[src/rtl/rv64_seq_divider.sv]
// rv64_seq_divider: radix-2 restoring RV64M divider, single-cycle special cases under `RV_DIV_FAST_SPECIAL_EN
module rv64_seq_divider #(
  parameter int XLEN = 64
) (
  input  logic            clk,
  input  logic            rst_n,
  input  logic            start,
  input  logic [1:0]      op,
  input  logic [XLEN-1:0] dividend,
  input  logic [XLEN-1:0] divisor,
  input  logic            abort,
  output logic            busy,
  output logic            done,
  output logic [XLEN-1:0] result
);
  localparam int CW = $clog2(XLEN) + 1;
  typedef enum logic [1:0] {IDLE, CALC, DONE} state_t;
  state_t          state;
  logic [CW-1:0]   cnt;
  logic [XLEN:0]   rem, rem_sh, trial, rem_nx;
  logic [XLEN-1:0] quo, quo_nx, dvs, a_abs, b_abs, mag, fix, spec_res;
  logic            rem_sel, neg, a_neg, b_neg, special;
  always_comb begin
    a_neg = ~op[0] & dividend[XLEN-1];
    b_neg = ~op[0] & divisor[XLEN-1];
    a_abs = a_neg ? -dividend : dividend;
    b_abs = b_neg ? -divisor : divisor;
    rem_sh = {rem[XLEN-1:0], quo[XLEN-1]};
    trial = rem_sh - {1'b0, dvs};
    rem_nx = trial[XLEN] ? rem_sh : trial;
    quo_nx = {quo[XLEN-2:0], ~trial[XLEN]};
    mag = rem_sel ? rem_nx[XLEN-1:0] : quo_nx;
    fix = neg ? -mag : mag;
`ifdef RV_DIV_FAST_SPECIAL_EN
    special = (divisor == '0) | (~op[0] & (dividend == {1'b1, {(XLEN-1){1'b0}}}) & (&divisor));
    spec_res = (divisor == '0) ? (op[1] ? dividend : '1) : (op[1] ? '0 : dividend);
`else
    special = 1'b0;
    spec_res = '0;
`endif
  end
  always_ff @(posedge clk or negedge rst_n) begin
    if (!rst_n) begin
      state <= IDLE;
      busy <= 1'b0;
      done <= 1'b0;
      result <= '0;
      cnt <= '0;
      rem <= '0;
      quo <= '0;
      dvs <= '0;
      neg <= 1'b0;
      rem_sel <= 1'b0;
    end else if (abort) begin
      state <= IDLE;
      busy <= 1'b0;
      done <= 1'b0;
    end else if (start && state != CALC) begin
      rem_sel <= op[1];
      neg <= op[1] ? a_neg : (a_neg ^ b_neg) & (divisor != '0);
      dvs <= b_abs;
      quo <= a_abs;
      rem <= '0;
      cnt <= '0;
      state <= special ? DONE : CALC;
      busy <= ~special;
      done <= special;
      if (special) result <= spec_res;
    end else if (state == CALC) begin
      rem <= rem_nx;
      quo <= quo_nx;
      cnt <= cnt + CW'(1);
      if (cnt == CW'(XLEN-1)) begin
        state <= DONE;
        busy <= 1'b0;
        done <= 1'b1;
        result <= fix;
      end
    end else begin
      state <= IDLE;
      done <= 1'b0;
    end
  end
endmodule

[config.mk]
export PLATFORM = asap7
export DESIGN_NAME = rv64_seq_divider
export DESIGN_NICKNAME = d
export VERILOG_FILES = /design/src/rtl/rv64_seq_divider.sv
export SDC_FILE = /design/constraint.sdc
export NUM_CORES = 1
export LEC_CHECK = 0
export ABC_AREA = 1
export BUFFER_PORTS_ARGS = -buffer_cell BUFx2_ASAP7_75t_R
export CAP_MARGIN = 40
export CORE_MARGIN = 3
export CORE_UTILIZATION = 55
export CORNER = WC
export DETAILED_ROUTE_END_ITERATION = 7
export PLACE_DENSITY = 0.79
export SLEW_MARGIN = 20
export SYNTH_ARGS = -nofsm -noshare
export SYNTH_HDL_FRONTEND = slang
export SYNTH_SLANG_ARGS = --single-unit
[constraint.sdc]
# times in ps, capacitances in fF
create_clock -name clk -period 1210 [get_ports clk]
set_clock_uncertainty 5 [all_clocks]
set_input_delay 181.5 -clock clk [delete_from_list [all_inputs] [get_ports clk]]
set_output_delay 181.5 -clock clk [all_outputs]
set_load 0.5 [all_outputs]
[asap7_excerpts/config.mk]
# From asap7/config.mk (excerpt)
# A value set with ?= is a default, which the design's own settings replace.
export DONT_USE_CELLS          = *x1p*_ASAP7* *xp*_ASAP7*
export DONT_USE_CELLS          += SDF* ICG*
export IO_PLACER_H             ?= M4
export IO_PLACER_V             ?= M5
export MIN_ROUTING_LAYER       ?= M2
export MIN_CLK_ROUTING_LAYER   ?= M4
export MAX_ROUTING_LAYER       ?= M7
[asap7_excerpts/tech.lef]
# From asap7/lef/asap7_tech_1x_201209.lef (excerpt)
LAYER M2
  TYPE ROUTING ;
  DIRECTION HORIZONTAL ;
  WIDTH 0.018 ;
  PITCH 0.045 0.036 ;
END M2
LAYER M3
  TYPE ROUTING ;
  DIRECTION VERTICAL ;
  PITCH 0.036 ;
  WIDTH 0.018 ;
END M3
LAYER M4
  TYPE ROUTING ;
  DIRECTION HORIZONTAL ;
  PITCH 0.048 ;
  WIDTH 0.024 ;
END M4
LAYER M5
  TYPE ROUTING ;
  DIRECTION VERTICAL ;
  PITCH 0.048 ;
  WIDTH 0.024 ;
END M5
LAYER M6
  TYPE ROUTING ;
  DIRECTION HORIZONTAL ;
  PITCH 0.064 ;
  WIDTH 0.032 ;
END M6
LAYER M7
  TYPE ROUTING ;
  DIRECTION VERTICAL ;
  PITCH 0.064 ;
  WIDTH 0.032 ;
  TYPE ROUTING ;
  DIRECTION VERTICAL ;
END M7
# From asap7/lef/asap7sc7p5t_28_R_1x_220121a.lef (excerpt)
SITE asap7sc7p5t
  CLASS CORE ;
  SIZE 0.054 BY 0.270 ;
END asap7sc7p5t
[asap7_excerpts/setRC.tcl]
# From asap7/setRC.tcl (excerpt)
# kohm/um and fF/um, for estimates until the routed wires are extracted.
set_layer_rc -layer M2 -resistance 4.62311E-02 -capacitance 1.84542E-01
set_layer_rc -layer M3 -resistance 3.63251E-02 -capacitance 1.53955E-01
set_layer_rc -layer M4 -resistance 2.03083E-02 -capacitance 1.89434E-01
set_layer_rc -layer M5 -resistance 1.93005E-02 -capacitance 1.71593E-01
set_layer_rc -layer M6 -resistance 1.18619E-02 -capacitance 1.76146E-01
set_layer_rc -layer M7 -resistance 1.25311E-02 -capacitance 1.47030E-01
set_wire_rc -signal -resistance 3.23151E-02 -capacitance 1.73323E-01
set_wire_rc -clock -resistance 5.13971E-02 -capacitance 1.44549E-01
[asap7_excerpts/cells.lib]
/* An excerpt, not the whole library; the values are those that the flow read. It holds, for a
   selection of cell families, the type with the most total area after synthesis of run 1. It also
   covers part of the worst setup path after synthesis of run 1. Delay tables are given for some
   arcs of that path, cut to the rows and columns near its slews and loads. Where several tables fit
   an arc's edges, the slowest sets its delay; tables that set no delay on this path are left out.
   Further tables are examples, with their first few index points only. All files have the units and
   conditions of the first. Everything else is left out. */
/* asap7/lib/NLDM/asap7sc7p5t_INVBUF_RVT_SS_nldm_220122.lib.gz */
library (asap7sc7p5t_INVBUF_RVT_SS_nldm_211120) {
  delay_model : table_lookup;
  capacitive_load_unit (1,ff);
  leakage_power_unit : "1pW";
  time_unit : "1ps";
  voltage_unit : "1V";
  nom_temperature : 100;
  nom_voltage : 0.63;
  operating_conditions (PVT_0P63V_100C) {
    process : 1;
    temperature : 100;
    voltage : 0.63;
  }
  lu_table_template (delay_template_7x7_x1) {
    variable_1 : input_net_transition;
    variable_2 : total_output_net_capacitance;
  }
  cell (BUFx4f_ASAP7_75t_R) {
    area : 0.11664;
    pin (Y) {
      direction : output;
      function : "A";
      timing () {
        related_pin : "A";
        timing_sense : positive_unate;
        timing_type : combinational;
        cell_fall (delay_template_7x7_x1) {
          index_1 ("20, 40, 80, 160");
          index_2 ("5.76, 11.52");
          values ( \
            "36.0107, 43.8242", \
            "42.9951, 50.8029", \
            "53.7715, 61.8424", \
            "67.9813, 76.5821" \
          );
        }
      }
    }
    pin (A) {
      direction : input;
      capacitance : 0.948612;
    }
  }
  cell (INVx1_ASAP7_75t_R) {
    area : 0.04374;
    pin (Y) {
      direction : output;
      function : "!A";
      timing () {
        related_pin : "A";
        timing_sense : negative_unate;
        timing_type : combinational;
        cell_rise (delay_template_7x7_x1) {
          index_1 ("40, 80");
          index_2 ("1.44, 2.88");
          values ( \
            "26.8262, 36.9058", \
            "36.0015, 49.924" \
          );
        }
      }
    }
    pin (A) {
      direction : input;
      capacitance : 0.578766;
    }
  }
}
/* asap7/lib/NLDM/asap7sc7p5t_OA_RVT_SS_nldm_211120.lib.gz */
library (asap7sc7p5t_OA_RVT_SS_nldm_211120) {
  lu_table_template (delay_template_7x7_x1) {
    variable_1 : input_net_transition;
    variable_2 : total_output_net_capacitance;
  }
  cell (OAI21x1_ASAP7_75t_R) {
    area : 0.11664;
    leakage_power () {
      value : 1909.21;
    }
    pin (Y) {
      direction : output;
      function : "(!A1 * !A2) + (!B)";
      timing () {
        related_pin : "A2";
        timing_sense : negative_unate;
        timing_type : combinational;
        cell_fall (delay_template_7x7_x1) {
          index_1 ("40, 80");
          index_2 ("1.44, 2.88");
          values ( \
            "22.7291, 29.7873", \
            "29.6402, 38.1555" \
          );
        }
      }
    }
    pin (A1) {
      direction : input;
      capacitance : 1.02824;
    }
    pin (A2) {
      direction : input;
      capacitance : 0.874367;
    }
    pin (B) {
      direction : input;
      capacitance : 1.16756;
    }
  }
}
/* asap7/lib/NLDM/asap7sc7p5t_SEQ_RVT_SS_nldm_220123.lib */
library (asap7sc7p5t_SEQ_RVT_SS_nldm_220123) {
  power_lut_template (passive_power_template_7x1) {
    variable_1 : input_transition_time;
  }
  cell (DFFASRHQNx1_ASAP7_75t_R) {
    area : 0.37908;
    leakage_power () {
      value : 4004.39;
    }
    pin (QN) {
      direction : output;
      function : "IQN";
    }
    pin (CLK) {
      direction : input;
      capacitance : 0.433982;
      internal_power () {
        when : "(!D * !RESETN * !SETN * !QN)";
        rise_power (passive_power_template_7x1) {
          index_1 ("5, 10");
          values ( \
            "0.212268, 0.210696" \
          );
        }
      }
    }
    pin (D) {
      direction : input;
      capacitance : 0.527811;
    }
    pin (RESETN) {
      direction : input;
      capacitance : 0.704025;
    }
    pin (SETN) {
      direction : input;
      capacitance : 1.02641;
    }
    ff (IQN,IQNN) {
      clear : "!SETN";
      clocked_on : "CLK";
      next_state : "!D";
      preset : "!RESETN";
    }
  }
}
/* asap7/lib/NLDM/asap7sc7p5t_SIMPLE_RVT_SS_nldm_211120.lib.gz */
library (asap7sc7p5t_SIMPLE_RVT_SS_nldm_211120) {
  lu_table_template (delay_template_7x7_x1) {
    variable_1 : input_net_transition;
    variable_2 : total_output_net_capacitance;
  }
  cell (FAx1_ASAP7_75t_R) {
    area : 0.20412;
    pin (CON) {
      direction : output;
      function : "(!A * !B) + (!A * !CI) + (!B * !CI)";
      timing () {
        related_pin : "CI";
        timing_sense : negative_unate;
        timing_type : combinational;
        when : "(!A * B)";
        cell_rise (delay_template_7x7_x1) {
          index_1 ("20, 40, 80");
          index_2 ("0.72, 1.44, 2.88");
          values ( \
            "32.0129, 41.5366, 60.1928", \
            "38.159, 47.5405, 66.3862", \
            "48.9991, 60.1423, 78.7871" \
          );
        }
      }
    }
    pin (SN) {
      direction : output;
      function : "(A * B * !CI) + (A * !B * CI) + (!A * B * CI) + (!A * !B * !CI)";
    }
    pin (A) {
      direction : input;
      capacitance : 1.68142;
    }
    pin (B) {
      direction : input;
      capacitance : 1.83977;
    }
    pin (CI) {
      direction : input;
      capacitance : 1.3961;
    }
  }
  cell (NAND2x1_ASAP7_75t_R) {
    area : 0.08748;
    pin (Y) {
      direction : output;
      function : "(!A) + (!B)";
      timing () {
        related_pin : "B";
        timing_sense : negative_unate;
        timing_type : combinational;
        cell_fall (delay_template_7x7_x1) {
          index_1 ("20, 40, 80, 160");
          index_2 ("0.72, 1.44, 2.88");
          values ( \
            "13.6523, 17.3212, 23.6727", \
            "17.6222, 22.6604, 30.5918", \
            "22.5577, 29.4689, 40.4363", \
            "28.3729, 38.0318, 53.0942" \
          );
        }
      }
    }
    pin (A) {
      direction : input;
      capacitance : 0.924899;
    }
    pin (B) {
      direction : input;
      capacitance : 0.924444;
    }
  }
  cell (NOR2x1_ASAP7_75t_R) {
    area : 0.08748;
    leakage_power () {
      value : 1352.53;
    }
    pin (Y) {
      direction : output;
      function : "(!A * !B)";
      timing () {
        related_pin : "A";
        timing_sense : negative_unate;
        timing_type : combinational;
        cell_fall (delay_template_7x7_x1) {
          index_1 ("20, 40");
          index_2 ("0.72, 1.44, 2.88");
          values ( \
            "17.4058, 21.118, 28.2535", \
            "23.6587, 28.3449, 35.9602" \
          );
        }
      }
    }
    pin (A) {
      direction : input;
      capacitance : 0.940205;
    }
    pin (B) {
      direction : input;
      capacitance : 0.955654;
    }
  }
}
## After elaboration in Yosys (flattened, before gate mapping)

Index checks and enable logic that the tools add are counted.
W data, S select, Z words.

| word-level totals | value |
|---|---|
| logic and storage cells | 63 |
| flip-flop bits (word level) | 269 |
| input port bits | 134 |
| output and inout bits | 66 |

| operators by class | value |
|---|---|
| bitwise logic cells | 8 |
| equality and inequality tests | 4 |
| muxes and demuxes | 27 |
| $add $sub $neg | 5 |
| reduce and logical (&&, ||, !) cells | 9 |

Operators by type and width:

| cell | count |
|---|---|
| $mux W64 | 12 |
| $neg A64 Y64 | 3 |
| $sub A65 B64 Y65 | 1 |
| $reduce_bool A64 Y1 | 1 |
| $mux W7 | 2 |
| $mux W1 | 9 |
| $mux W2 | 4 |
| $add A7 B1 Y7 const B | 1 |
| $eq A7 B6 Y1 const B | 1 |
| $reduce_and A2 Y1 | 3 |
| $reduce_bool A3 Y1 | 2 |
| $ne A4 B3 Y1 const B | 1 |
| $not A1 Y1 | 4 |
| $reduce_and A4 Y1 | 1 |
| $and A1 B1 Y1 | 3 |
| $eq A2 B1 Y1 const B | 1 |
| $ne A2 B1 Y1 const B | 1 |
| $reduce_bool A2 Y1 | 1 |
| $logic_and A1 B1 Y1 | 1 |
| $xor A1 B1 Y1 | 1 |

## Longest topological paths before layout

Gate-level depths: netlist of run 1.

| logic depth | value |
|---|---|
| word-level depth | 8 |
| depth in mapped cells | 28 |
| gate-level depth less buffers | 25 |

## Worst setup path before layout of run 1

OpenSTA, ideal clock, no wires.

| timing | value |
|---|---|
| path kind | register to register |
| start | register quo[63] |
| end | register result[53] |
| cell stages (with the launch flop) | 24 |
| period minus slack after synthesis | 937.7 ps |
| path slack | 272.3 ps |
| data arrival time | 895.0 ps |
| cell sequence | DFFASRHQNx1 INVx1 NOR2x1 FAx1 OAI21x1 AOI21x1 NAND2x1 AOI21x1 OAI21x1 AOI21x1 NOR3x1 BUFx4f BUFx3 NOR3x1 NOR2x1 AOI21x1 NOR3x1 NAND2x2 NOR2x1 AOI21x1 INVx1 NAND3x1 NAND2x1 AOI21x1 |

| on the way | value |
|---|---|
| cells in the longest elaborated chain, start to end | 8 |
| elaborated cells on any way between the ends | 9 |
| classes of those cells | add/sub: 2; mux: 6; bitwise: 1 |

RTL lines:

| item | RTL line | text |
|---|---|---|
| start: declaration | 21 | `logic [XLEN-1:0] quo, quo_nx, dvs, a_abs, b_abs, mag, fix, spec_res;` |
| start signal: assignment | 62 | `quo <= a_abs;` |
| start signal: assignment | 71 | `quo <= quo_nx;` |
| $sub A65 B64 Y65 | 29 | `trial = rem_sh - {1'b0, dvs};` |
| $mux W64 / $not A1 Y1 (equally long branches) | 30, 31 |  |
| $mux W64 * | 32 | `mag = rem_sel ? rem_nx[XLEN-1:0] : quo_nx;` |
| $neg A64 Y64 | 33 | `fix = neg ? -mag : mag;` |
| $mux W64 * | 33 |  |
| $mux W64 * | 73 | `if (cnt == CW'(XLEN-1)) begin` |
| $mux W64 * | 69 | `end else if (state == CALC) begin` |
| $mux W64 * | 58 | `end else if (start && state != CALC) begin` |
| end signal: assignment | 68 | `if (special) result <= spec_res;` |
| end signal: assignment | 77 | `result <= fix;` |
| end: declaration | 14 | `output logic [XLEN-1:0] result` |

Every way passes the cells marked *; elsewhere a longest branch is shown, timed or not. The select of a mux whose other input is x is not followed.
A chain may end at the register's enable or synchronous reset.

## Worst setup path in the final report of run 1

| timing | value |
|---|---|
| start | register quo[63] |
| end | register result[47] |

Same word-level chain as after synthesis.

## Use of the excerpt's cells after synthesis of run 1

Instances and area:

| cell | count | area of all instances (um^2) |
|---|---|---|
| DFFASRHQNx1 | 268 | 101.593 |
| NOR2x1 | 552 | 48.289 |
| OAI21x1 | 408 | 47.589 |
| NAND2x1 | 517 | 45.227 |
| INVx1 | 572 | 25.019 |
| BUFx4f | 3 | 0.350 |
| FAx1 | 1 | 0.204 |
| types not in the excerpt (35) | 1554 | 174.144 |
| all cells | 3875 | 442.416 |

## Worst setup path after synthesis of run 1, arc by arc

OpenSTA, ideal clock, no wires.

| start of the path | value |
|---|---|
| path kind | register to register |
| clock arrival at the launching flip-flop | 0.0 ps |

Arcs:

| cell | arc | edge in and out | slew at the input (ps) | output load (fF) | cell delay (ps) |
|---|---|---|---|---|---|
| DFFASRHQNx1 | CLK->QN | rise->fall | 0.0 | 3.65 | 107.6 |
| INVx1 | A->Y | fall->rise | 67.3 | 1.88 | 37.0 |
| NOR2x1 | B->Y | rise->fall | 44.7 | 2.34 | 32.2 |
| FAx1 | CI->CON | fall->rise | 40.7 | 1.75 | 51.8 |
| OAI21x1 | B->Y | rise->fall | 88.5 | 0.88 | 30.3 |
| AOI21x1 | A2->Y | fall->rise | 32.8 | 2.59 | 34.0 |
| NAND2x1 | B->Y | rise->fall | 50.3 | 2.69 | 32.0 |
| AOI21x1 | A2->Y | fall->rise | 37.6 | 1.83 | 30.2 |
| OAI21x1 | A2->Y | rise->fall | 40.2 | 1.81 | 24.6 |
| AOI21x1 | A2->Y | fall->rise | 28.5 | 2.47 | 32.2 |
| NOR3x1 | A->Y | rise->fall | 47.4 | 4.84 | 48.0 |
| BUFx4f | A->Y | fall->fall | 65.8 | 8.16 | 53.3 |
| BUFx3 | A->Y | fall->fall | 29.0 | 9.08 | 48.0 |
| NOR3x1 | A->Y | fall->rise | 37.1 | 0.96 | 22.7 |
| NOR2x1 | B->Y | rise->fall | 31.7 | 0.88 | 19.5 |
| AOI21x1 | A2->Y | fall->rise | 22.0 | 2.68 | 31.9 |
| NOR3x1 | A->Y | rise->fall | 52.2 | 3.99 | 45.4 |
| NAND2x2 | B->Y | fall->rise | 55.7 | 2.79 | 33.0 |
| NOR2x1 | A->Y | rise->fall | 37.5 | 1.81 | 29.4 |
| AOI21x1 | A2->Y | fall->rise | 30.6 | 5.96 | 54.9 |
| INVx1 | A->Y | rise->fall | 96.9 | 1.07 | 30.2 |
| NAND3x1 | C->Y | fall->rise | 32.7 | 0.92 | 31.8 |
| NAND2x1 | B->Y | rise->fall | 35.4 | 0.88 | 17.8 |
| AOI21x1 | A2->Y | fall->rise | 19.3 | 0.53 | 17.4 |

| end of the path | value |
|---|---|
| data arrival time | 895.0 ps |
| data required time | 1167.3 ps |
| path slack | 272.3 ps |

==> results.md, run 1 <==
* Status: finished, final reports clean
* CTS tree: built
* Port bufs at 199
* Crit. End Element: register
* Avg Cell Area, Syn at 0.114 um2
* Post-CTS sizing at 0
* Gr ovfl total at 0
* Layout area overhead at 6.65%
* Drt initial violations at 611
* Most area-consuming cells after synthesis: DFFASRHQNx1 (23%), NOR2x1 (11%), OAI21x1 (11%), NAND2x1 (10%), AOI21x1 (7.4%)
* First-pass GRT wire length at 17100 um
* Crit path time final at 1143 ps
* DIE AREA at 0.00118 mm2
* Slowest-stage cell, CP: DFFASRHQNx1
* HP Class: in2async
* Origin of the critical flop-to-flop path: quo[63]
* N_diodes at 0
* Reg-to-reg endpoint: result[47]
* Max-slew headroom at 12.9%
* Clock tree buffer depth at 3
* Fraction of layout cells with a size suffix above 1 at about a fifth
* Crit Path Category: reg2reg
* DR vias/cell at 7.59
* Vert. Die Dim at 34.4 um
* Die Wd at 34.4 um
* Top-area cell type share of the netlist area at between 20% and 30%
* Max Cap Viol at 0
* Yosys cell types at 42
* Final setup fails at 0
* Post-synthesis sequential element count at 268
* Share of total power in the clock network at 9.2%
* Hold_buf cts at 0
* Root Buffer: BUFx8
* Gate power share at about three quarters
* Core Box Area at 795 um2
* WP buf/inv at 2
* Max-slew violation total from the final report at 0
* PD cells at roughly 4000 mW/mm2
* Leak pwr at around 4.7 uW
* R2R depth at 22
* CTS Sinks at ~270
* Worst-Skew Late Latency at about 130 ps
* Register share of total power at 15.6%
* Via Count at 33800
* Yosys warns at 1
* Area leader, netlist: DFFASRHQNx1
* Crit-path max cell delay at 114 ps
* Post-Syn Area at between 400 and 500 um2
* Drc violations at 0
* Drt pass-1 iters at 4
* Wire length on M2 at approximately 3500 um
* Row count at 104
* Post-Syn Instances at 3875
* Antenna Violating Nets Remaining at 0
* Asr flop ratio synth at 100%
* Sw Pwr at 1040 uW
* Post-synth top cells: INVx1 (572), NOR2x1 (552), NAND2x1 (517)
* CP startpoint kind: register
* Fillers at 4443
* Sequential element share of the synthesized area at 23.0%
* Final worst path period share at 94.5%
* Nets at 4320
* # IOs at 200
* Post-Route Setup TNS at 0 ps
* Highest routed layer: M6
* Num CTS Buffers at 19
* CP arrival at 1225 ps
* Count leader, synth: INVx1
* F_max at slightly below 900 MHz
* Crit path max fanout at a little under 60
* M3 wire len at 5810 um
* Vias in the first global route at a little over 30000
* Routed WL at 11600 um
* Total track usage at 11.4%
* WL per Instance at 2.60 um
* Worst Path Required at 1292 ps
* Hpwl dp at 9600 um
* CP cell instances: INVx1 > NOR2x1 > FAx1 > OAI21x1 > AOI21x1 > NAND2x1 > AOI21x1 > OAI21x1 > AOI21x1 > NOR3x1 > BUFx5 > OAI21x1 > OAI21x1 > AOI21x1 > NAND2x1 > NOR2x2 > NAND2x1 > NOR2x1 > AOI21x1 > NOR2x1 > XNOR2x1 > AOI21x1
* R2R setup slack at 67 ps
* Top FF cell, synth: DFFASRHQNx1
* Critical path's most frequent cell: AOI21x1
* Sequential cell area at 102 um2
* VDD IR-drop max at 0.00224 V
* GPL Wtd Cong at 0.678
* Worst-Margin Slew at about 280 ps
* H-tree depth at 1
* Starting density of the core at between 50% and 60%
* Post-CTS setup buffers at 0
* Clock slew at reported path FFs at 24 ps
* Family with the most delay on the worst path: simple AND/OR/NAND/NOR gates
* Final Util at 59.4%
* Int Pwr at 859 uW
* Final hold viol count at 0
* Area of the multi-input gates at 297 um2
* Pin count of the biggest net entering global routing at 70
* Sw frac at 54.7%
* Unrepaired setup endpoints after global routing: false
* Detail Route M4 WL at about 1600 um
## placed cells by master (no fill, tap or decap), types with 3 or more instances in the layout
| master | instances |
|---|---|
| AND2x2 | 122 |
| AND3x1 | 71 |
| AND4x1 | 13 |
| AND5x1 | 10 |
| AO21x1 | 213 |
| AO31x2 | 13 |
| AO32x1 | 82 |
| AOI21x1 | 281 |
| BUFx10 | 3 |
| BUFx16f | 19 |
| BUFx2 | 227 |
| BUFx3 | 6 |
| BUFx5 | 9 |
| BUFx6f | 4 |
| BUFx8 | 8 |
| DFFASRHQNx1 | 268 |
| INVx1 | 563 |
| INVx2 | 24 |
| INVx3 | 4 |
| MAJx2 | 4 |
| NAND2x1 | 517 |
| NAND2x2 | 17 |
| NAND3x1 | 26 |
| NOR2x1 | 552 |
| NOR2x2 | 15 |
| NOR3x1 | 22 |
| OA21x2 | 79 |
| OAI21x1 | 408 |
| OAI22x1 | 25 |
| OR2x2 | 11 |
| OR3x1 | 26 |
| OR4x1 | 7 |
| OR5x1 | 4 |
| TIEHIx1 | 268 |
| XNOR2x1 | 6 |
| XNOR2x2 | 65 |
| XOR2x2 | 189 |
## metal layers
layer  vias up  GRT usage [%]
M7           -              0
M6           0              0
M5           4           3.60
M4         291           3.44
M3        2374           24.1
M2       18400           23.8
M1       12700              -
## per-stage QoR
stage / cells / power [uW] / hold WS, ps / area [um2] / worst slack, ps
floorplan: 4142 / 1550 / 74.3 / 454 / 272
global placement: 4420 / 1700 / 81.4 / 463 / 122
detailed placement: 4420 / 1710 / 80.3 / 463 / 108
CTS: 4452 / 1890 / 56.3 / 470 / 99.9
global route: 4457 / 1960 / 52.4 / 472 / 41.8
finish: 4457 / 1910 / 53.4 / 472 / 66.7
## state kept, by name, summed over array words and instances (netlist names)
register / cells
busy: 1
rem_sel: 1
state: 1
rem: 64
result: 64
quo: 64
cnt: 7
dvs: 64
neg: 1
done: 1
## area by class of cell
type | count | area share (%)
clock inverter | 6 | 0.244
clock buffer | 26 | 1.42
timing repair buffer | 250 | 4.26
inverter | 591 | 5.58
multi-input combinational | 2787 | 62.9
tie | 268 | 2.48
tap | 261 | 1.61
sequential | 268 | 21.5
## cells by family (layout without fill, tap and decap cells)
kind of cell / Yosys count / count (layout) / share of synthesized area, %
AND/OR/NAND/NOR: 1413 / 1413 / 29.3
AO/OA/AOI/OAI: 1109 / 1109 / 28.1
buffers and inverters: 819 / 873 / 9.99
flip-flops: 268 / 268 / 23.0
XOR/XNOR: 260 / 260 / 9.45
adder cells (fa/ha/maj): 5 / 5 / 0.165
other: 1 / 268 / 0.00989
## worst max-delay path by stage
stage                  from  cells after the start         end  slack [ps]
floorplan           quo[63]                     23  result[53]         272
global placement    quo[63]                     23  result[47]         122
detailed placement  quo[63]                     22  result[47]         108
CTS                 quo[63]                     23  result[47]         100
global route        quo[63]                     23  result[53]          42
finish              quo[63]                     22  result[47]          67
## power groups by stage
| stage | Combinational (uW) | Clock, uW | Sequential (uW) |
|---|---|---|---|
| finish | 1430 | 175 | 298 |
| global route | 1480 | 182 | 301 |
| detailed placement | 1410 | 0 | 301 |
| CTS | 1410 | 175 | 297 |
| global placement | 1400 | 0 | 300 |
| floorplan | 1270 | 0 | 286 |
Note: power is estimated with default switching activity, not from simulation.
==> run 2, diff against run 1 <==
- BUFFER_PORTS_ARGS: -buffer_cell BUFx2_ASAP7_75t_R -> -buffer_cell BUFx4_ASAP7_75t_R
- PLACE_DENSITY: 0.79 -> 0.76
==> run 2 against run 1 <==
  * Core utilization up 0.65 points
  * Combinational power about the same
  * Routed wire length about the same
  * Count of clock-buffer cells in the layout shrank 3
  * Fmax is 1.3% higher
==> results.md, run 2 (synthesized netlist as in run 1, its figures left out) <==
* Drt initial violations at 640 (was 611)
* PD cells at 3970 mW/mm2 (was 4040 mW/mm2)
* Post-CTS setup buffers at 0 (unchanged)
* GPL Wtd Cong at 0.672 (was 0.678)
* Post-Route Setup TNS at 0 ps (unchanged)
* F_max at 886 MHz (was 875 MHz)
* Clock tree buffer depth at 3 (unchanged)
* Dpl ws at 113 ps (was 108 ps)
* CTS tree: built (unchanged)
* N_diodes at 0 (unchanged)
* Commonest non-fill, non-tap cells in the layout: INVx1 (563), NOR2x1 (552), NAND2x1 (517) (unchanged)
* VDD IR-drop max at 0.00215 V (was 0.00224 V)
* Crit. End Element: register (unchanged)
* Critical path's most frequent cell: NOR2x2 (was AOI21x1)
* Drt pass-1 iters at 6 (was 4)
* CP arrival at 1209 ps (was 1225 ps)
* Fillers at 4667 (was 4443)
* Crit-path max cell delay at 124 ps (was 114 ps)
* Via Count at 33800 (about the same)
* CP cell instances: INVx2 > NOR2x2 > NOR2x2 > NAND2x2 > NOR2x2 > NAND2x2 > NOR2x2 > NAND2x2 > INVx1 > OAI21x1 > AOI21x1 > BUFx5 > OAI21x1 > OAI21x1 > AOI21x1 > NAND2x1 > NOR2x2 > NAND2x1 > NOR2x1 > AOI21x1 > NOR2x1 > XNOR2x1 > AOI21x1 (was INVx1 > NOR2x1 > FAx1 > OAI21x1 > AOI21x1 > NAND2x1 > AOI21x1 > OAI21x1 > AOI21x1 > NOR3x1 > BUFx5 > OAI21x1 > OAI21x1 > AOI21x1 > NAND2x1 > NOR2x2 > NAND2x1 > NOR2x1 > AOI21x1 > NOR2x1 > XNOR2x1 > AOI21x1)
* Nets at 4318 (was 4320)
* Root Buffer: BUFx8 (unchanged)
* Total track usage at 11.4% (about the same)
* Final setup fails at 0 (unchanged)
* Final setup margin at 81.3 ps (was 66.7 ps)
* CTS Sinks at 268 (unchanged)
* Hpwl dp at 9650 um (was 9600 um)
* Clock slew at reported path FFs at 25 ps (was 24 ps)
* Worst Path Required at 1290 ps (was 1292 ps)
* WL per Instance at 2.60 um (about the same)
* # IOs at 200 (unchanged)
* DIE AREA at 0.00118 mm2 (unchanged)
* Layout area overhead at 7.81% (was 6.65%)
* Hold_buf cts at 0 (unchanged)
* First-pass GRT wire length at 17200 um (was 17100 um)
* Max-slew headroom at 21.7% (was 12.9%)
* Vert. Die Dim at 34.4 um (unchanged)
* Drc violations at 0 (unchanged)
* DR vias/cell at 7.58 (was 7.59)
* Final Util at 60.0% (was 59.4%)
* Worst-Margin Slew at 250 ps (was 279 ps)
* Max-slew violation total from the final report at 0 (unchanged)
* Area of the multi-input gates at 297 um2 (unchanged)
* Starting density of the core at 55.7% (unchanged)
* Port bufs at 199 (unchanged)
* Post-CTS sizing at 0 (unchanged)
* Final hold viol count at 0 (unchanged)
* CP startpoint kind: register (unchanged)
* Crit Path Category: reg2reg (unchanged)
* Row count at 104 (unchanged)
* Routed WL at 11600 um (about the same)
* Status: finished, final reports clean (unchanged)
* Overall Power at 1890 uW (was 1910 uW)
* Leak pwr at 4.83 uW (was 4.67 uW)
* Commonest non-fill, non-tap cell in the layout: INVx1 (unchanged)
* Crit path max fanout at 58 (unchanged)
* HP Class: in2async (unchanged)
* Num CTS Buffers at 18 (was 19)
* Sequential cell area at 102 um2 (unchanged)
* Antenna Violating Nets Remaining at 0 (unchanged)
* Unrepaired setup endpoints after global routing: false (unchanged)
* Gr ovfl total at 0 (unchanged)
* Final worst path period share at 93.3% (was 94.5%)
* Fraction of layout cells with a size suffix above 1 at 19.7% (about the same)
* Max Cap Viol at 0 (unchanged)
* Die Wd at 34.4 um (unchanged)
* Crit path time final at 1129 ps (was 1143 ps)
* Core Box Area at 795 um2 (unchanged)
* H-tree depth at 1 (unchanged)
* Worst-Skew Late Latency at 132 ps (was 131 ps)
* Slowest-stage cell, CP: DFFASRHQNx1 (unchanged)
* Hold_ws at 52.1 ps (was 53.4 ps)
* Vias in the first global route at 30100 (was 30400)
* Pin count of the biggest net entering global routing at 115 (was 70)
run 2: path summary, 6_finish.rpt:
path / slack (ps) / endpoint / cells after the start / startpoint
hold reg to reg: 82 / result[13] / 1 / result[13]
setup reg to reg: 81 / result[47] / 23 / dvs[37]
setup / recovery: 81 / result[47] / 23 / dvs[37]
max in group asynchronous: 803 / result[54] / 4 / rst_n
hold / removal: 52 / dvs[7] / 1 / rst_n
min in group clk: 82 / result[13] / 1 / result[13]
run 2: per-layer routing:
layer | global-route usage, % | share of wire, % | routed length (um) | up-vias
M7 | 0 | 0 | 0 | -
M6 | 0 | 0 | 0 | 0
M5 | 3.63 | 5.2 | 606 | 0
M4 | 2.77 | 12 | 1410 | 262
M3 | 24.0 | 50 | 5850 | 2163
M2 | 24.7 | 32 | 3720 | 18600
M1 | - | - | - | 12700
run 2: cell type report:
type | count | area share (%)
tie cells | 268 | 2.46
clock inverters | 7 | 0.217
well taps | 261 | 1.60
repair buffers | 249 | 5.38
multi-input cells | 2787 | 62.2
clock buffers | 23 | 1.34
inverters | 591 | 5.52
flip-flops and latches | 268 | 21.3
run 2: power by group:
group          internal [uW]  total, uW  switching (uW)
logic                    536       1430             887
clock network           89.6        169            79.4
registers                231        299            66.9
total                    857       1890            1030
run 2: through the flow:
step                      instance area (um2)  instances
final                                     477       4454
after global routing                      477       4454
after CTS                                 476       4451
after detailed placement                  469       4421
after global placement                    469       4421
after floorplan                           454       4142
run 2: worst max-delay path, delay by kind of cell (launching register included):
family,cells,cell delay (ps)
AND/OR/NAND/NOR,12,464
AO/OA/AOI/OAI,7,238
buffers and inverters,3,177
flip-flops,1,124
XOR/XNOR,1,41
==> run 3, diff against run 2 <==
- CAP_MARGIN: 40 -> 20
- CORE_UTILIZATION: 55 -> 35
- PLACE_DENSITY: 0.76 -> 0.54
==> run 3 against run 2 <==
  * Worst hold slack got worse by 1.7 ps
  * Setup slack lost 1.6 ps
  * Clock power grew 4%
  * Flip-flop and latch count unchanged
  * Via count down 1.9%
  * Largest power group unchanged
==> results.md, run 3 (synthesized netlist as in run 1, its figures left out) <==
* Status: finished, final reports clean (unchanged)
* Max-slew headroom at 19.2% (was 21.7%)
* Family with the most delay on the worst path: simple AND/OR/NAND/NOR gates (unchanged)
* Fin cells at 4523 (was 4454)
* Gr ovfl total at 0 (unchanged)
* Max-slew violation total from the final report at 0 (unchanged)
* Num CTS Buffers at 19 (was 18)
* CP arrival at 1214 ps (was 1209 ps)
* Sw Pwr at 1050 uW (was 1030 uW)
* Post-CTS setup buffers at 0 (unchanged)
* Final setup fails at 0 (unchanged)
* Clock tree buffer depth at 3 (unchanged)
* Antenna Violating Nets Remaining at 0 (unchanged)
* N_diodes at 0 (unchanged)
* Pin count of the biggest net entering global routing at 69 (was 115)
* Gate power share at 75.2% (was 75.3%)
* First-pass GRT wire length at 18700 um (was 17200 um)
* Slowest-stage cell, CP: DFFASRHQNx1 (unchanged)
* Sw frac at 54.8% (was 54.5%)
* Core Box Area at 0.00125 mm2 (was 795 um2)
* Crit path capture: result[56] (was result[47])
* Int Pwr at 864 uW (was 857 uW)
* DR vias/cell at 7.32 (was 7.58)
* R2R depth at 24 (was 23)
* Root Buffer: BUFx8 (unchanged)
* Crit-path max cell delay at 122 ps (was 124 ps)
* H-tree depth at 1 (unchanged)
* Starting density of the core at 35.5% (was 55.7%)
* CTS tree: built (unchanged)
* WP buf/inv at 3 (unchanged)
* WL per Instance at 2.89 um (was 2.60 um)
* Vert. Die Dim at 41.6 um (was 34.4 um)
* Reg-to-reg endpoint: result[56] (was result[47])
* Commonest non-fill, non-tap cell in the layout: INVx1 (unchanged)
* Final hold viol count at 0 (unchanged)
* Port bufs at 199 (unchanged)
* Hold_buf cts at 0 (unchanged)
* Hpwl dp at 11000 um (was 9650 um)
* Crit path time final at 1130 ps (was 1129 ps)
* Post-CTS sizing at 0 (unchanged)
* Final worst path period share at 93.4% (was 93.3%)
* Commonest non-fill, non-tap cells in the layout: INVx1 (562), NOR2x1 (552), NAND2x1 (517) (was INVx1 (563), NOR2x1 (552), NAND2x1 (517))
* Levels on crit path at 24 (was 23)
* VDD IR-drop max at 0.00322 V (was 0.00215 V)
* Placed Instances at 4485 (was 4421)
* Worst-Skew Late Latency at 131 ps (was 132 ps)
* Fraction of layout cells with a size suffix above 1 at 19.8% (was 19.7%)
* Leak pwr at 4.86 uW (was 4.83 uW)
* Drt pass-1 iters at 4 (was 6)
* Crit path max fanout at 17 (was 58)
* Detail Route M4 WL at 1060 um (was 1410 um)
* Unrepaired setup endpoints after global routing: false (unchanged)
* Drt initial violations at 524 (was 640)
* Worst Setup SP: quo[63] (was dvs[37])
* DIE AREA at 0.00173 mm2 (was 0.00118 mm2)
* Total track usage at 8.84% (was 11.4%)
* GPL Wtd Cong at 0.629 (was 0.672)
* CTS Sinks at 268 (unchanged)
* M3 wire len at 6710 um (was 5850 um)
* Origin of the critical flop-to-flop path: quo[63] (was dvs[37])
* Row count at 130 (was 104)
* R2R setup slack at 80 ps (was 81 ps)
* Worst-Margin Slew at 259 ps (was 250 ps)
* Layout area overhead at 8.29% (was 7.81%)
* Register share of total power at 15.6% (was 15.8%)
* F_max at 885 MHz (was 886 MHz)
* CP startpoint kind: register (unchanged)
* Dpl ws at 92.7 ps (was 113 ps)
* Routed WL at 13100 um (was 11600 um)
* Vias in the first global route at 29900 (was 30100)
* # IOs at 200 (unchanged)
* Wire length on M2 at 4770 um (was 3720 um)
* Crit Path Category: reg2reg (unchanged)
* Fillers at 6760 (was 4667)
* Final setup margin at 79.7 ps (was 81.3 ps)
* Share of total power in the clock network at 9.2% (was 8.9%)
* Critical path's most frequent cell: NAND2x1 (was NOR2x2)
* Post-Route Setup TNS at 0 ps (unchanged)
* Nets at 4320 (was 4318)
* Worst Path Required at 1294 ps (was 1290 ps)
* HP Class: in2async (unchanged)
* Via Count at 33100 (was 33800)
* Clock slew at reported path FFs at 24 ps (was 25 ps)
* Crit. End Element: register (unchanged)
* PD cells at 4010 mW/mm2 (was 3970 mW/mm2)
* CP cell instances: INVx1 > NOR2x1 > FAx1 > OAI21x1 > AOI21x1 > NAND2x1 > AOI21x1 > OAI21x1 > AOI21x1 > NOR3x1 > NOR2x2 > BUFx2 > NAND2x1 > NAND2x1 > AOI21x1 > NAND2x1 > NOR2x1 > NAND2x1 > INVx1 > NAND2x1 > OAI21x1 > NAND3x1 > NAND2x1 > AOI21x1 (was INVx2 > NOR2x2 > NOR2x2 > NAND2x2 > NOR2x2 > NAND2x2 > NOR2x2 > NAND2x2 > INVx1 > OAI21x1 > AOI21x1 > BUFx5 > OAI21x1 > OAI21x1 > AOI21x1 > NAND2x1 > NOR2x2 > NAND2x1 > NOR2x1 > AOI21x1 > NOR2x1 > XNOR2x1 > AOI21x1)
* Drc violations at 0 (unchanged)
* Max Cap Viol at 0 (unchanged)
* Die Wd at 41.6 um (was 34.4 um)
==> run 3: changes by cell type in the layout (fill, tap and decap cells not counted), sizes merged <==
cell     before  now
INV         596  598
CKINVDC       2    0
BUF         272  276
==> run 3: layer usage <==
metal	vias to the layer above	GRT usage (%)	share of wire [%]
M4	227	2.05	8.1
M6	0	0	0
M1	12700	-	-
M2	18700	19.1	36
M7	-	0	0
M5	4	2.14	4.3
M3	1487	19.3	51
==> run 3: layout make-up <==
type | instances | area (um2) | area share, %
Tie cell | 268 | 11.7 | 2.45
Inverter | 591 | 26.4 | 5.51
Clock buffer | 26 | 6.87 | 1.43
Clock inverter | 7 | 0.627 | 0.131
Tap cell | 326 | 9.51 | 1.98
Multi-Input combinational cell | 2787 | 297 | 61.9
Sequential cell | 268 | 102 | 21.2
Timing Repair Buffer | 250 | 25.8 | 5.39
==> run 3: how the worst min path moves through the flow <==
stage	from	endpoint	depth (start not counted)
after floorplan	result[13]	result[13]	1
after global placement	result[13]	result[13]	1
after detailed placement	result[13]	result[13]	1
after CTS	rst_n	dvs[10]	1
after global routing	rst_n	dvs[13]	1
final	rst_n	dvs[13]	1
==> run 3: metrics by stage <==
step / hold slack [ps] / utilization [%] / total power [uW] / instance area [um2]
2_1_floorplan: 74.3 / - / 1550 / 454
3_3_place_gp: 79.7 / 37.8 / 1740 / 470
3_5_place_dp: 80.0 / 37.8 / 1740 / 470
4_1_cts: 41.8 / 38.4 / 1920 / 478
5_1_grt: 41.1 / 38.5 / 2000 / 479
6_report: 50.4 / 38.5 / 1920 / 479
==> run 3: power by group through the flow <==
stage | Clock [uW] | Combinational, uW | Sequential, uW
3_5_place_dp | 0 | 1440 | 305
4_1_cts | 179 | 1440 | 301
5_1_grt | 186 | 1510 | 304
6_report | 176 | 1450 | 300
3_3_place_gp | 0 | 1430 | 304
2_1_floorplan | 0 | 1270 | 286
==> run 3: worst register-to-register path, delay by kind of cell (launching register included) <==
kind            cells  stage delay (ps)
simple gates       12              491
compound gates      8              235
buf+inv             3              184
flops               1              122
fa+ha+maj           1               55
